===== src/rtl/hcsr04_scan.sv =====
// rtl/hcsr04_scan.sv - round-robin scheduler sharing one hcsr04 ranging engine across N_CH sensors
// Define HCSR04_SCAN_FILT_EN for per-channel IIR smoothing of stored lengths.
module hcsr04_scan #(
  parameter int N_CH    = 4,
  parameter int CH_W    = 2,
  parameter int CAP_LEN = 16,
  parameter int GAP_CYC = 3000000,
  parameter int GAP_W   = 22,
  parameter int TMO_CYC = 2500000,
  parameter int TMO_W   = 22
) (
  input  logic               clk50M,
  input  logic               rst,
  input  logic               run,
  input  logic [N_CH-1:0]    ch_mask,
  output logic               rng_en,
  input  logic               rng_done,
  input  logic [CAP_LEN-1:0] rng_len,
  output logic [CH_W-1:0]    sel,
  input  logic [CH_W-1:0]    rd_ch,
  output logic [CAP_LEN-1:0] rd_len,
  output logic [N_CH-1:0]    rd_vld,
  output logic [N_CH-1:0]    err,
  output logic               busy,
  output logic               sweep_done
);

  if (GAP_CYC < 1 || 64'(GAP_CYC) > (64'd1 << GAP_W)) begin : g_gap_chk
    $error("GAP_W too narrow for GAP_CYC");
  end
  if (TMO_CYC < 1 || 64'(TMO_CYC) > (64'd1 << TMO_W)) begin : g_tmo_chk
    $error("TMO_W too narrow for TMO_CYC");
  end
  if (N_CH < 2 || N_CH > (1 << CH_W)) begin : g_ch_chk
    $error("CH_W too narrow for N_CH");
  end

  typedef enum logic [2:0] {S_IDLE, S_ARM, S_MEAS, S_STORE, S_TOUT, S_GAP} state_t;

  state_t             state, state_nxt;
  logic [TMO_W-1:0]   wd;
  logic [GAP_W-1:0]   gap_cnt;
  logic               fired;
  logic [CAP_LEN-1:0] len_q [N_CH];
  logic [CH_W-1:0]    sel_first, sel_after;
  logic               wd_exp, gap_end, go_on;

  // First enabled channel at or after start, wrapping past N_CH-1.
  function automatic logic [CH_W-1:0] pick(input logic [N_CH-1:0] mask, input int start);
    logic [CH_W-1:0] r;
    logic            found;
    int              idx;
    r     = '0;
    found = 1'b0;
    for (int k = 0; k < N_CH; k++) begin
      idx = start + k;
      if (idx >= N_CH) idx = idx - N_CH;
      if (!found && mask[CH_W'(idx)]) begin
        r     = CH_W'(idx);
        found = 1'b1;
      end
    end
    return r;
  endfunction

  always_comb begin
    int nxt;
    nxt = int'(sel) + 1;
    if (nxt >= N_CH) nxt = 0;
    sel_first = pick(ch_mask, int'(sel));
    sel_after = pick(ch_mask, nxt);
  end

  assign wd_exp  = (wd == TMO_W'(TMO_CYC - 1));
  assign gap_end = (gap_cnt == GAP_W'(GAP_CYC - 1));
  assign go_on   = run && (|ch_mask);

`ifdef HCSR04_SCAN_FILT_EN
  logic [CAP_LEN+1:0] acc;
  always_comb acc = ({2'b00, len_q[sel]} << 1) + {2'b00, len_q[sel]} + {2'b00, rng_len};
`endif

  always_ff @(posedge clk50M) begin
    if (!rst) state <= S_IDLE;
    else      state <= state_nxt;
  end

  always_comb begin
    state_nxt = state;
    unique case (state)
      S_IDLE:  if (go_on && rng_done) state_nxt = S_ARM;
      S_ARM: begin
        if (wd_exp)                 state_nxt = S_TOUT;
        else if (fired && !rng_done) state_nxt = S_MEAS;
      end
      S_MEAS: begin
        if (rng_done)    state_nxt = S_STORE;
        else if (wd_exp) state_nxt = S_TOUT;
      end
      S_STORE, S_TOUT: state_nxt = S_GAP;
      S_GAP:   if (gap_end) state_nxt = go_on ? S_ARM : S_IDLE;
      default: state_nxt = S_IDLE;
    endcase
  end

  always_comb begin
    rng_en     = (state == S_ARM) && fired;
    busy       = (state != S_IDLE);
    sweep_done = (state == S_GAP) && gap_end && go_on && (sel_after <= sel);
  end

  // fired: engine has been seen idle in this ARM, so rng_en may be raised.
  always_ff @(posedge clk50M) begin
    if (!rst) begin
      sel     <= '0;
      fired   <= 1'b0;
      wd      <= '0;
      gap_cnt <= '0;
      rd_len  <= '0;
      rd_vld  <= '0;
      err     <= '0;
      for (int i = 0; i < N_CH; i++) len_q[i] <= '0;
    end else begin
      rd_len <= len_q[rd_ch];
      unique case (state)
        S_IDLE: begin
          if (state_nxt == S_ARM) begin
            sel   <= sel_first;
            fired <= 1'b1;
            wd    <= '0;
          end
        end
        S_ARM: begin
          if (rng_done) fired <= 1'b1;
          wd <= (state_nxt == S_MEAS) ? '0 : wd + TMO_W'(1);
        end
        S_MEAS: wd <= wd + TMO_W'(1);
        S_STORE: begin
`ifdef HCSR04_SCAN_FILT_EN
          if (rd_vld[sel]) len_q[sel] <= acc[CAP_LEN+1:2];
          else             len_q[sel] <= rng_len;
`else
          len_q[sel] <= rng_len;
`endif
          err[sel]    <= 1'b0;
          rd_vld[sel] <= 1'b1;
          gap_cnt     <= '0;
        end
        S_TOUT: begin
          len_q[sel] <= {CAP_LEN{1'b1}};
          err[sel]   <= 1'b1;
`ifdef HCSR04_SCAN_FILT_EN
          rd_vld[sel] <= 1'b0;
`else
          rd_vld[sel] <= 1'b1;
`endif
          gap_cnt <= '0;
        end
        S_GAP: begin
          gap_cnt <= gap_cnt + GAP_W'(1);
          if (state_nxt == S_ARM) begin
            sel   <= sel_after;
            fired <= 1'b0;
            wd    <= '0;
          end
        end
        default: ;
      endcase
    end
  end

endmodule


===== config.mk =====
export PLATFORM = ihp-sg13g2
export DESIGN_NAME = hcsr04_scan
export DESIGN_NICKNAME = d
export VERILOG_FILES = /design/src/rtl/hcsr04_scan.sv
export SDC_FILE = /design/constraint.sdc
export NUM_CORES = 1
export LEC_CHECK = 0
export BUFFER_PORTS_ARGS = -buffer_cell sg13g2_buf_2
export CORE_MARGIN = 24
export CORE_UTILIZATION = 50
export CTS_CLUSTER_DIAMETER = 80
export DETAILED_ROUTE_END_ITERATION = 7
export PLACE_DENSITY = 0.75
export SLEW_MARGIN = 40
export SYNTH_ARGS = -nofsm -noshare
export SYNTH_HDL_FRONTEND = slang
export SYNTH_SLANG_ARGS = --single-unit

===== constraint.sdc =====
create_clock -name clk50M -period 1.7 [get_ports clk50M]
set_input_delay 0.085 -clock clk50M [delete_from_list [all_inputs] [get_ports clk50M]]
set_output_delay 0.085 -clock clk50M [all_outputs]
set_load 0.01 [all_outputs]

Word level (Yosys, flattened, before mapping)

Memory sizes are Yosys's and may differ from the RTL's. A register that Yosys moved wholly into a read port is not among the register bits.
Index checks and enable logic that the tools add are counted.

Mux-type cells: 80
Reductions and logical operators: 36
Add/sub/neg operators: 16
Shifts and indexed selects: 0
Bitwise logic cells: 5
$mul: 0
Magnitude comparators: 19
Equality and inequality tests: 13
Div/mod/pow operators: 0

Operators with widths:

| cell                    | count |
|---|---|
| $pmux W22 S3            | 1 |
| $add A22 B1 Y22 const B | 2 |
| $eq A22 B22 Y1 const B  | 2 |
| $mux W22                | 2 |
| $pmux W22 S2            | 1 |
| $mux W2                 | 19 |
| $mux W1                 | 35 |
| $lt A2 B4 Y1 const B    | 8 |
| $mux W16                | 2 |
| $mux W3                 | 7 |
| $bmux W1 S2             | 8 |
| $reduce_or A16 Y1       | 1 |
| $sub A2 B1 Y2 const B   | 8 |
| $pmux W3 S5             | 1 |
| $logic_and A1 B1 Y1     | 14 |
| $ge A3 B3 Y1 const B    | 4 |
| $ge A4 B3 Y1 const B    | 3 |
| $eq A3 B2 Y1 const B    | 3 |
| $reduce_bool A3 Y1      | 3 |
| $add A3 B2 Y4 const B   | 2 |
| $logic_not A1 Y1        | 8 |
| $or A4 B4 Y4            | 2 |
| $pmux W4 S2             | 1 |
| $add A2 B2 Y3 const B   | 2 |
| 23 further kinds        | 30 |

Logic and storage cells: 177
Bits of input ports: 26
Register bits after elaboration: 58
RAM bits: 64
Output and inout bits: 29
Memories kept: 1
Memory bits (read-only): 0
Latch bits: 0

Memory list:

| name  | depth | width | rd ports | clocked after Yosys merged registers in | write ports | line | source |
|---|---|---|---|---|---|---|---|
| len_q | 4     | 16    | 1        | 1                                       | 4           | 44   | `logic [CAP_LEN-1:0] len_q [N_CH];` |

Longest topological paths before layout

Gate-level depths: netlist of the first run.

Depth after elaboration: 20
Depth in mapped cells: 12

Worst setup path after synthesis of the first run

OpenSTA, ideal clock, no wires.

Kind: reg-to-reg
From: register state[1]
To: register wd[20]
Cell stages (with the launch flop): 12
Setup time: 0.121 ns
Arrival: 1.335 ns
Path buffers: 4
Path slack: 0.245 ns
Period minus slack after synthesis: 1.455 ns
Cell sequence: dfrbpq_1 > buf_8 > nand3b_1 > buf_2 > nor4_2 > and2_1 > nand2_2 > a221oi_1 > buf_8 > buf_16 > nand4_1 > nand3_1

Longest elaborated chain between the ends: 6
Elaborated cells on any way between the ends: 22
Classes of those cells: 8 x eq/ne; 9 x mux; 5 x reduce/logical

RTL lines:

| what                                                     | line          | source |
|---|---|---|
| start, declared                                          | 40            | `state_t state, state_nxt;` |
| start signal, assigned                                   | 85            | `else state <= state_nxt;` |
| $eq A3 B3 Y1, or another cell as far along               | 90            | `unique case (state)` |
| $reduce_or A2 Y1 (no line), or another cell as far along | --            |  |
| $pmux W3 S5                                              | 90            |  |
| $eq A3 B2 Y1 or $eq A3 B1 Y1 (tied branches)             | 135, 127, 161 |  |
| $mux W22 or $ne A2 B1 Y1 (tied branches)                 | --            |  |
| $pmux W22 S3 or $reduce_and A2 Y1 (tied branches)        | --            |  |
| end signal, assigned                                     | 135           | `wd <= (state_nxt == S_MEAS) ? '0 : wd + TMO_W'(1);` |
| end signal, assigned                                     | 137           | `S_MEAS: wd <= wd + TMO_W'(1);` |
| end, declared                                            | 41            | `logic [TMO_W-1:0] wd;` |

Parallel ways exist; a longest one is shown, timed or not.
A chain may end at the register's enable or synchronous reset.

Final worst setup path of the first run

From: register wd[6]
To: register wd[11]

Longest elaborated chain between the ends: 7
Elaborated cells on any way between the ends: 12
Classes of those cells: 1 x add/sub; 4 x eq/ne; 6 x mux; 1 x reduce/logical

RTL lines:

| what                                              | line          | source |
|---|---|---|
| $eq A22 B22 Y1                                    | 74            | `assign wd_exp = (wd == TMO_W'(TMO_CYC - 1));` |
| $mux W3                                           | 98            | `else if (wd_exp) state_nxt = S_TOUT;` |
| $mux W3                                           | 97            | `if (rng_done) state_nxt = S_STORE;` |
| $pmux W3 S5                                       | 90            |  |
| $eq A3 B2 Y1 or $eq A3 B1 Y1 (tied branches)      | 135, 127, 161 |  |
| $mux W22 or $ne A2 B1 Y1 (tied branches)          | --            |  |
| $pmux W22 S3 or $reduce_and A2 Y1 (tied branches) | --            |  |

Parallel ways exist; a longest one is shown, timed or not.

==> impl_results.md, run 1 <==
* Run status: finished, violations left
* Failing checks: max-fanout violations
* Worst VDD drop at 5008 uV
* Post-synthesis register bit count at 138
* Port buffer count at 54
* Period Utilization, post-route at 94.11%
* Largest net degree at the start of global routing at 17
* N_diodes at 0
* Slew Limit Headroom at 85.98%
* Tap Cells at 0
* Power per cell area at 530.9 nW/um^2
* CTS sink count at 138
* CP required at 1940 ps
* Filler Cell Count at 1,332
* Final wirelength at 23,830 um
* H-Tree Depth at 5
* Post-layout power at 0.008754 W
* CTS buffer count at 49
* Critical Path End Type: register
* TritonRoute pass-1 iters at 4
* Drt initial violations at 362
* Tmin final at 1600 ps
* IO Pins at 55
* Compound-gate portion of the synthesized area at 8.473%
* Worst slew pin tran at 351.6 ps
* Post-synthesis sequential area ratio at 50.69%
* Synth Instances at 823
* Max-fanout violation count at 1
* Nets@finish at 1,121
* Total of max-cap violations at 0
* Main combinational cell family by area after synthesis: simple AND/OR/NAND/NOR gates
* DR vias at 6,192
* Mux share of post-synthesis cell area at 4.843%
* Die ar. at 44,660 sq um
* DP HPWL at 17,700 um
* Clk slew on worst S/H paths at 30 ps
* Crit path DAT at 1840 ps
* Area Overhead vs Synth at 23.63%
* Die Wd at 211.3 um
* Max FO, Critical Path at 6
* Core Footprint at 25,910 sq um
* Syn Area/Cell at 16.21 sq um
* Die Height at 211.3 um
* Grt ovf at 0
* Pins Over Slew Limit at 0
* CTS tree: built
* Setup Skew at 10.70 ps
* GR Util All Layers at 7.176%
* Worst skew pair latency at 370 ps
* Final hold violation count at 0
* DR vias/cell at 5.614
* Simple-gate share of the synthesized area at 27.62%
* GPL Wtd Cong at 0.4927
* CP Class: register to register
* Final setup fails at 0
* Initial antenna violation count at 0
* XOR/XNOR share of the synthesized area at 2.068%
* Startpoint types: register
* Library cells used by synthesis at 37
* Ys flop type: dfrbpq_1
* Area leader, netlist: dfrbpq_1
* Starting Density at 51.48%
* First-pass GRT wire length at 38,550 um
* Leak Pwr at 677.3 nW
* Area share of the leading cell type in the synthesized netlist at 50.69%
* Root Driver: buf_8
* Site Rows at 42
* Post-DRT Antenna Nets at 0
* Number of global-route vias before repair at 6,273
* Ys Warns at 1
* Maximum root-to-sink buffer count at 3
* HP Class: input port to register
* DR WL/cell at 21.60 um
* # DRC at 0
* Layout cell share with drive strength beyond 1 at 11.79%
* Final Util at 63.64%
* Mapped Area at 13,340 sq um
* Top post-synthesis cells by area: dfrbpq_1 (51%), nor2_1 (7.6%), mux4_1 (4.6%), nand2_1 (4.6%), o21ai_1 (4.0%)
* Fmax at 0.6250 GHz
[cell usage after synthesis (all sizes together) (12+ instances only)]
library cell  number
xor2              12
buf               67
and2              51
nor2             140
o21ai             59
nand3             38
a21oi             46
nor3              46
nand2             86
nand4             30
dfrbpq           138
mux4              16
inv               26
[placed cells by master, fill, tap and decap left out, types with 4 or more instances in the layout]
master / instances
a21o_1: 4
a21oi_1: 45
a22oi_1: 9
and2_1: 51
and4_1: 6
buf_1: 82
buf_16: 16
buf_2: 66
buf_8: 33
dfrbpq_1: 137
inv_1: 35
mux4_1: 16
nand2_1: 84
nand2b_1: 7
nand3_1: 38
nand4_1: 30
nor2_1: 140
nor2b_1: 7
nor3_1: 46
nor4_1: 5
o21ai_1: 59
tiehi: 138
xnor2_1: 7
xor2_1: 12
[stage by stage]
| stage | setup TNS, ps | std cells | instance area [sq um] | worst slack (ps) | hold WS, ps |
|---|---|---|---|---|---|
| final | 0 | 1103 | 16490 | 100.1 | 30.97 |
| after global routing | -90.78 | 1103 | 16490 | -51.72 | 0.7059 |
| after CTS | 0 | 1094 | 16360 | 36.55 | 12.82 |
| after detailed placement | 0 | 1033 | 14780 | 52.41 | 300.3 |
| after global placement | 0 | 1033 | 14780 | 127.8 | 293.9 |
| after floorplan | 0 | 960 | 14330 | 244.5 | 252.3 |
[kinds of logic (layout without fill, tap and decap cells)]
logic type / after synthesis / in the layout
mux: 18 / 18
other cells: 1 / 138
compound gates: 120 / 120
xor+xnor: 19 / 19
simple gates: 433 / 433
buf+inv: 94 / 237
flops: 138 / 138
[sequential cells by signal, summed over array words and instances (netlist names)]
register,flops
state,3
err,4
gap_cnt,22
sel,2
rd_len,16
wd,22
len_q,64
fired,1
rd_vld,4
[report_power, final]
part / internal, W / total (W) / switching, W
Clock: 0.00280 / 0.00399 / 0.00118
Sequential: 0.00442 / 0.00443 / 0.00000810
Combinational: 0.000131 / 0.000342 / 0.000211
Total: 0.00735 / 0.00875 / 0.00140
[final cells by class]
type	count	area (sq um)	share of cell area, %
clock buffers	49	1504	9.122
repair buffers	152	1254	7.603
inverters	26	143.3	0.8693
multi-input cells	590	5770	34.99
tie cells	138	1002	6.074
clock inverters	10	54.43	0.3301
flip-flops and latches	138	6762	41.01
[final timing paths]
check	cells after the start	end	from	slack, ps
hold reg to reg	2	len_q[0][4]$_SDFFCE_PN0P_	len_q[0][4]$_SDFFCE_PN0P_	310
setup / recovery	10	wd[11]$_SDFFE_PN0P_	wd[6]$_SDFFE_PN0P_	100
hold / removal	4	state[2]$_SDFF_PN0_	rng_done	30
setup reg to reg	10	wd[11]$_SDFFE_PN0P_	wd[6]$_SDFFE_PN0P_	100
[worst max-delay path, stage by stage (launching register included)]
cell and delay (ps):
dfrbpq_1 230, nor4_1 180, nor2b_2 150, nand4_1 130, and3_1 120, a221oi_1 170
buf_2 160, buf_1 90, buf_1 80, nand4_1 110, nand3_1 60
[what timing repair did]
| item | in CTS | in global routing |
|---|---|---|
| pin swaps | 1 | 3 |
| hold endpoints to repair | 2 | 0 |
| hold buffers | 1 | 0 |
| setup endpoints to repair | 1 | 31 |
| setup buffers | 1 | 9 |
| gates resized for setup | 0 | 10 |
[layer usage]
layer   part of all wire (%)  wire length (um)  GRT usage [%]  up-vias
Metal5                  0.37                89              0        -
Metal4                   4.0               961        0.04886       10
Metal3                    42             10090          11.31      140
Metal2                    53             12690          18.06     2704
Metal1                     -                 -              -     3338
(Power assumes the default switching activity.)
==> inputs of run 2 (changes only) <==
Settings changed: PLACE_DENSITY 0.75 to 0.77.
Clock period 1.7 ns to 1.8 ns, I/O delays scaled along.
==> impl_results.md, run 2 (synthesis results as in run 1) <==
* Post-DRT Antenna Nets at 0 (unchanged)
* Slew Limit Headroom at 83.07% (-2.9 points)
* Clk slew on worst S/H paths at 30 ps (about the same)
* CP Buf/Inv Count at 2 (-1)
* DP HPWL at 17,750 um (+0.32%)
* TritonRoute pass-1 iters at 4 (unchanged)
* DR vias at 6,181 (-0.18%)
* Starting Density at 51.48% (unchanged)
* Fmax at 0.5978 GHz (-4.4%)
* Worst VDD drop at 9098 uV (+82%)
* Area Overhead vs Synth at 22.24%
* IO Pins at 55 (unchanged)
* CTS buffer count at 49 (unchanged)
* Tap Cells at 0 (unchanged)
* Most common cell after layout, fill and taps aside: nor2_1
* Total of max-cap violations at 0 (unchanged)
* Worst-path cell with the longest stage delay: dfrbpq_1
* GPL Wtd Cong at 0.4920 (-0.14%)
* Crit path DAT at 1910 ps (+70 ps)
* Critical Path End Type: register
* Largest register FFs at 64 (unchanged)
* Setup TNS at 0 ps (unchanged)
* First-pass GRT wire length at 39,750 um (+3.1%)
* Grt ovf at 0 (unchanged)
* Crit path max-delay family: simple AND/OR/NAND/NOR gates
* Maximum root-to-sink buffer count at 3 (unchanged)
* HP Class: input port to register
* Number of global-route vias before repair at 6,368 (+1.5%)
* Commonest cells after routing, fill and taps aside: nor2_1 (140), dfrbpq_1 (138), tiehi (138), nand2_1 (84), buf_1 (69)
* N_diodes at 0 (unchanged)
* Drt initial violations at 315 (-13%)
* Failing checks: max-fanout violations
* Crit-path most repeated cell: nand3_1
* Nets@finish at 1,104 (-1.5%)
* Worst slew pin tran at 424.6 ps (+73.03 ps)
* Root Driver: buf_8
* DR vias/cell at 5.692 (+1.4%)
* RSZ-0062 raised after global routing: no
* Die Height at 211.3 um (unchanged)
* Largest net degree at the start of global routing at 17 (unchanged)
* Pins Over Slew Limit at 0 (unchanged)
* CP required at 2040 ps (+100 ps)
* Period Utilization, post-route at 92.94% (-1.2 points)
* Final setup fails at 0 (unchanged)
* Top reg by flops: len_q
* GR Util All Layers at 7.450% (+0.27 points)
* Biggest regs: len_q (64), gap_cnt (22), wd (22)
* CTS sink count at 138 (unchanged)
* Final wirelength at 24,400 um (+2.4%)
* Site Rows at 42 (unchanged)
* Startpoint types: register
* DR WL/cell at 22.47 um (+4.0%)
* Critical path's largest stage delay at 220 ps (about the same)
* Die ar. at 44,660 sq um (unchanged)
* Layout cell share with drive strength beyond 1 at 11.05% (-0.74 points)
* Max-fanout violation count at 1 (unchanged)
* Max FO, Critical Path at 8 (+2)
* Run status: finished, violations left
* Die Wd at 211.3 um (unchanged)
* H-Tree Depth at 5 (unchanged)
* Final Util at 62.93% (-0.71 points)
* Initial antenna violation count at 0 (unchanged)
* Core Footprint at 25,910 sq um (unchanged)
* # DRC at 0 (unchanged)
* CP Class: register to register
* Final hold violation count at 0 (unchanged)
* Leak Pwr at 684.4 nW (+1.1%)
* Worst skew pair latency at 370 ps (about the same)
* Worst path cell trace: or4_1 > nor4_1 > nand4_1 > and3_1 > a221oi_1 > buf_2 > buf_1 > nand3_1 > nand3_1
* Tmin final at 1673 ps (+73.01 ps)
* Setup Skew at 8.539 ps (-2.160 ps)
* Port buffer count at 54 (unchanged)
* CTS tree: built
* Power per cell area at 505.7 nW/um^2 (-4.8%)
## run 2: cell types whose count changed in the layout (fill, tap and decap cells not counted), sizes merged
cell / change
buf: -16
dlygate4sd3: -1
## run 2: stage by stage
stage / hold WS, ps / std cells / setup slack [ps] / cell area [sq um] / power [W]
after floorplan: 257.3 / 960 / 344.5 / 14330 / 0.004463
after global placement: 293.4 / 1026 / 194.0 / 14730 / 0.004515
after detailed placement: 295.9 / 1026 / 143.5 / 14730 / 0.004516
after CTS: 1.880 / 1085 / 51.36 / 16290 / 0.008278
after global routing: 12.88 / 1086 / 4.729 / 16300 / 0.008474
final: 30.16 / 1086 / 127.1 / 16300 / 0.008244
## run 2: path summary, 6_finish.rpt
kind | from | end | slack [ps] | cells past startpoint
worst min register to register | wd[21]$_SDFFE_PN0P_ | wd[21]$_SDFFE_PN0P_ | 300 | 2
worst max register to register | wd[5]$_SDFFE_PN0P_ | wd[6]$_SDFFE_PN0P_ | 130 | 9
worst min-delay path | rng_done | state[2]$_SDFF_PN0_ | 30 | 4
worst max-delay path | wd[5]$_SDFFE_PN0P_ | wd[6]$_SDFFE_PN0P_ | 130 | 9
## run 2: per-layer routing
metal / GRT usage (%) / wire, um
Metal4: 0.2736 / 641
Metal5: 0 / 0
Metal2: 18.61 / 13250
Metal3: 11.68 / 10510
## run 2: area by class of cell
cell class	instances	area, sq um
Clock buffer	49	1504
Clock inverter	10	54.43
Multi-Input combinational cell	590	5735
Timing Repair Buffer	135	1105
Fill cell	1344	9605
Tie cell	138	1002
Inverter	26	143.3
Sequential cell	138	6760
## run 2: repair_timing
item / in CTS / in global routing
hold buffers: 0 / 0
endpoints found under the setup margin: 0 / 7
resized for setup: 0 / 2
endpoints found under the hold margin: 0 / 0
setup buffers: 0 / 1
## run 2: report_power, final
part	internal, W	total (W)	switching, W
combinational	0.000114	0.000311	0.000198
sequential	0.00417	0.00418	0.00000974
clock	0.00265	0.00375	0.00110
## run 2: worst register-to-register path, stage delays in order (launching register included)
cell	delay, ps
dfrbpq_1	220
or4_1	220
nor4_1	140
nand4_1	160
and3_1	120
a221oi_1	170
buf_2	180
buf_1	150
nand3_1	120
nand3_1	70
==> inputs of run 3 (changes only) <==
Settings changed: CORE_UTILIZATION 50 to 25, PLACE_DENSITY 0.77 to 0.47.
==> impl_results.md, run 3 (synthesis results as in run 1) <==
* Run status: finished, violations left
* Failing checks: negative hold slack, max-fanout violations
* FF-to-FF End: wd[6]$_SDFFE_PN0P_
* Nets@finish at 1,110 (+0.54%)
* Startpoint types: register
* Port buffer count at 54 (unchanged)
* Leak Pwr at 2306 nW (+240%)
* Setup Skew at 14.83 ps (+6.294 ps)
* Reg2reg path depth at 10 (+1)
* Power per cell area at 502.0 nW/um^2 (-0.73%)
* DR WL/cell at 24.07 um (+7.1%)
* Commonest cells after routing, fill and taps aside: nor2_1 (140), tiehi (138), dfrbpq_1 (135), nand2_1 (84), buf_2 (71)
* CP Class: register to output port
* GR Util All Layers at 4.572% (-2.9 points)
* Worst hold margin at -0.2125 ps (-30.37 ps)
* Critical path's largest stage delay at 210 ps (about the same)
* Drt initial violations at 225 (-29%)
* Clk slew on worst S/H paths at 30 ps (about the same)
* Area Overhead vs Synth at 23.75%
* GPL Wtd Cong at 0.4646 (-5.6%)
* DR vias at 6,077 (-1.7%)
* N_diodes at 0 (unchanged)
* Worst-path cell with the longest stage delay: dfrbpq_1
* Pins Over Slew Limit at 0 (unchanged)
* Initial antenna violation count at 0 (unchanged)
* Post-layout power at 0.008285 W (+0.50%)
* Fmax at 0.6077 GHz (+1.7%)
* Slew Limit Headroom at 86.52% (+3.5 points)
* Die Wd at 279.0 um (+32%)
* Critical Path End Type: output port
* Worst skew pair latency at 370 ps (about the same)
* Crit-path most repeated cell: buf_2
* Final wirelength at 26,290 um (+7.7%)
* Period Utilization, post-route at 91.42% (-1.5 points)
* Number of global-route vias before repair at 6,368 (unchanged)
* TritonRoute pass-1 iters at 4 (unchanged)
* CTS buffer count at 49 (unchanged)
* Reg2reg start: state[1]$_SDFF_PN0_
* First-pass GRT wire length at 41,750 um (+5.0%)
* R2r setup slk at 160 ps (+30 ps)
* IO Pins at 55 (unchanged)
* Grt ovf at 0 (unchanged)
* Crit path DAT at 1560 ps (-350 ps)
* Most common cell after layout, fill and taps aside: nor2_1
* RSZ-0062 raised after global routing: no
* Tap Cells at 0 (unchanged)
* DP HPWL at 19,470 um (+9.7%)
* Total of max-cap violations at 0 (unchanged)
* Starting Density at 25.47% (-26 points)
* Die ar. at 77,830 sq um (+74%)
* Biggest regs: len_q (64), gap_cnt (22), wd (22)
* Top reg by flops: len_q
* Largest register FFs at 64 (unchanged)
* CTS tree: built
* Final setup fails at 0 (unchanged)
* Worst slew pin tran at 337.9 ps (-86.67 ps)
* Worst path cell trace: nand3b_1 > buf_4 > buf_1 > nor2_1 > nand4_1 > buf_2 > nor3_1 > buf_2
* Filler Cell Count at 3,521 (+160%)
* Tmin final at 1646 ps (-27.40 ps)
* Setup TNS at 0 ps (unchanged)
* Max FO, Critical Path at 6 (-2)
* Worst VDD drop at 5552 uV (-39%)
* Post-DRT Antenna Nets at 0 (unchanged)
* Max-fanout violation count at 1 (unchanged)
* Stages on worst setup path at 8 (-1)
* Final hold violation count at 1 (+1)
* # DRC at 0 (unchanged)
* Crit path launch: state[1]$_SDFF_PN0_
* H-Tree Depth at 5 (unchanged)
* Layout cell share with drive strength beyond 1 at 12.82% (+1.8 points)
* DR vias/cell at 5.565 (-2.2%)
* Worst setup path end: sweep_done
* HP Class: input port to register
* Maximum root-to-sink buffer count at 3 (unchanged)
* Site Rows at 60 (+43%)
* Root Driver: buf_8
* CP Buf/Inv Count at 4 (+2)
* Crit path max-delay family: simple AND/OR/NAND/NOR gates
* Die Height at 279.0 um (+32%)
* CTS sink count at 138 (unchanged)
* CP required at 1710 ps (-330 ps)
* Largest net degree at the start of global routing at 17 (unchanged)
* Core Footprint at 52,360 sq um (+100%)
-- run 3: area by class of cell --
cell class | instances | area (sq um) | area share [%]
clock inverter | 10 | 54.43 | 0.3298
multi-input combinational | 590 | 5746 | 34.81
clock buffer | 49 | 1504 | 9.113
timing repair buffer | 141 | 1288 | 7.805
inverter | 26 | 145.2 | 0.8794
sequential | 138 | 6766 | 40.99
tie | 138 | 1002 | 6.068
-- run 3: worst register-to-register path, stage delays in order (launching register included) --
cell	delay (ps)
dfrbpq_1	210
nand3b_1	130
buf_4	110
nor4_2	140
and2_1	140
nand2_2	60
a221oi_1	220
buf_2	180
buf_1	150
nand4_1	130
nand3_1	60
-- run 3: what timing repair did --
item,CTS,global route
pin swaps,1,5
hold buffers,1,0
gates resized for setup,0,7
setup buffers,2,4
endpoints found under the setup margin,1,19
hold endpoints to repair,1,0
-- run 3: routing by layer --
metal / global-route usage, % / part of all wire, % / up-vias / routed length, um
Metal1: - / - / 3318 / -
Metal5: 0 / 0 / - / 0
Metal2: 10.97 / 53 / 2710 / 13990
Metal4: 0 / 1.1 / 0 / 278
Metal3: 7.646 / 46 / 49 / 12020
-- run 3: power breakdown --
part	switching (W)	internal (W)	total (W)
clock	0.00113	0.00265	0.00378
combinational	0.000200	0.000120	0.000320
sequential	0.0000104	0.00417	0.00418
total	0.00134	0.00694	0.00829
-- run 3: how the worst min path moves through the flow --
stage	cells after the start	startpoint	end
5_1_grt	5	rng_len[8]	len_q[2][8]$_SDFFCE_PN0P_
3_3_place_gp	2	rd_vld[0]$_SDFFE_PN0P_	rd_vld[0]$_SDFFE_PN0P_
3_5_place_dp	2	rd_vld[0]$_SDFFE_PN0P_	rd_vld[0]$_SDFFE_PN0P_
2_1_floorplan	0	rd_len[0]$_SDFF_PN0_	rd_len[0]
4_1_cts	3	rst	wd[1]$_SDFFE_PN0P_
6_report	3	rst	wd[1]$_SDFFE_PN0P_
-- run 3: stage by stage --
stage / hold slack (ps) / utilization, % / cell area (sq um) / std cells / setup WS (ps)
2_1_floorplan: 257.3 / - / 14330 / 960 / 344.5
5_1_grt: 0.8330 / 31.52 / 16510 / 1092 / 4.390
4_1_cts: 0.6875 / 31.41 / 16450 / 1088 / 28.35
3_3_place_gp: 291.1 / 28.37 / 14850 / 1026 / 95.46
6_report: -0.2125 / 31.52 / 16510 / 1092 / 154.5
3_5_place_dp: 293.2 / 28.37 / 14850 / 1026 / 43.85
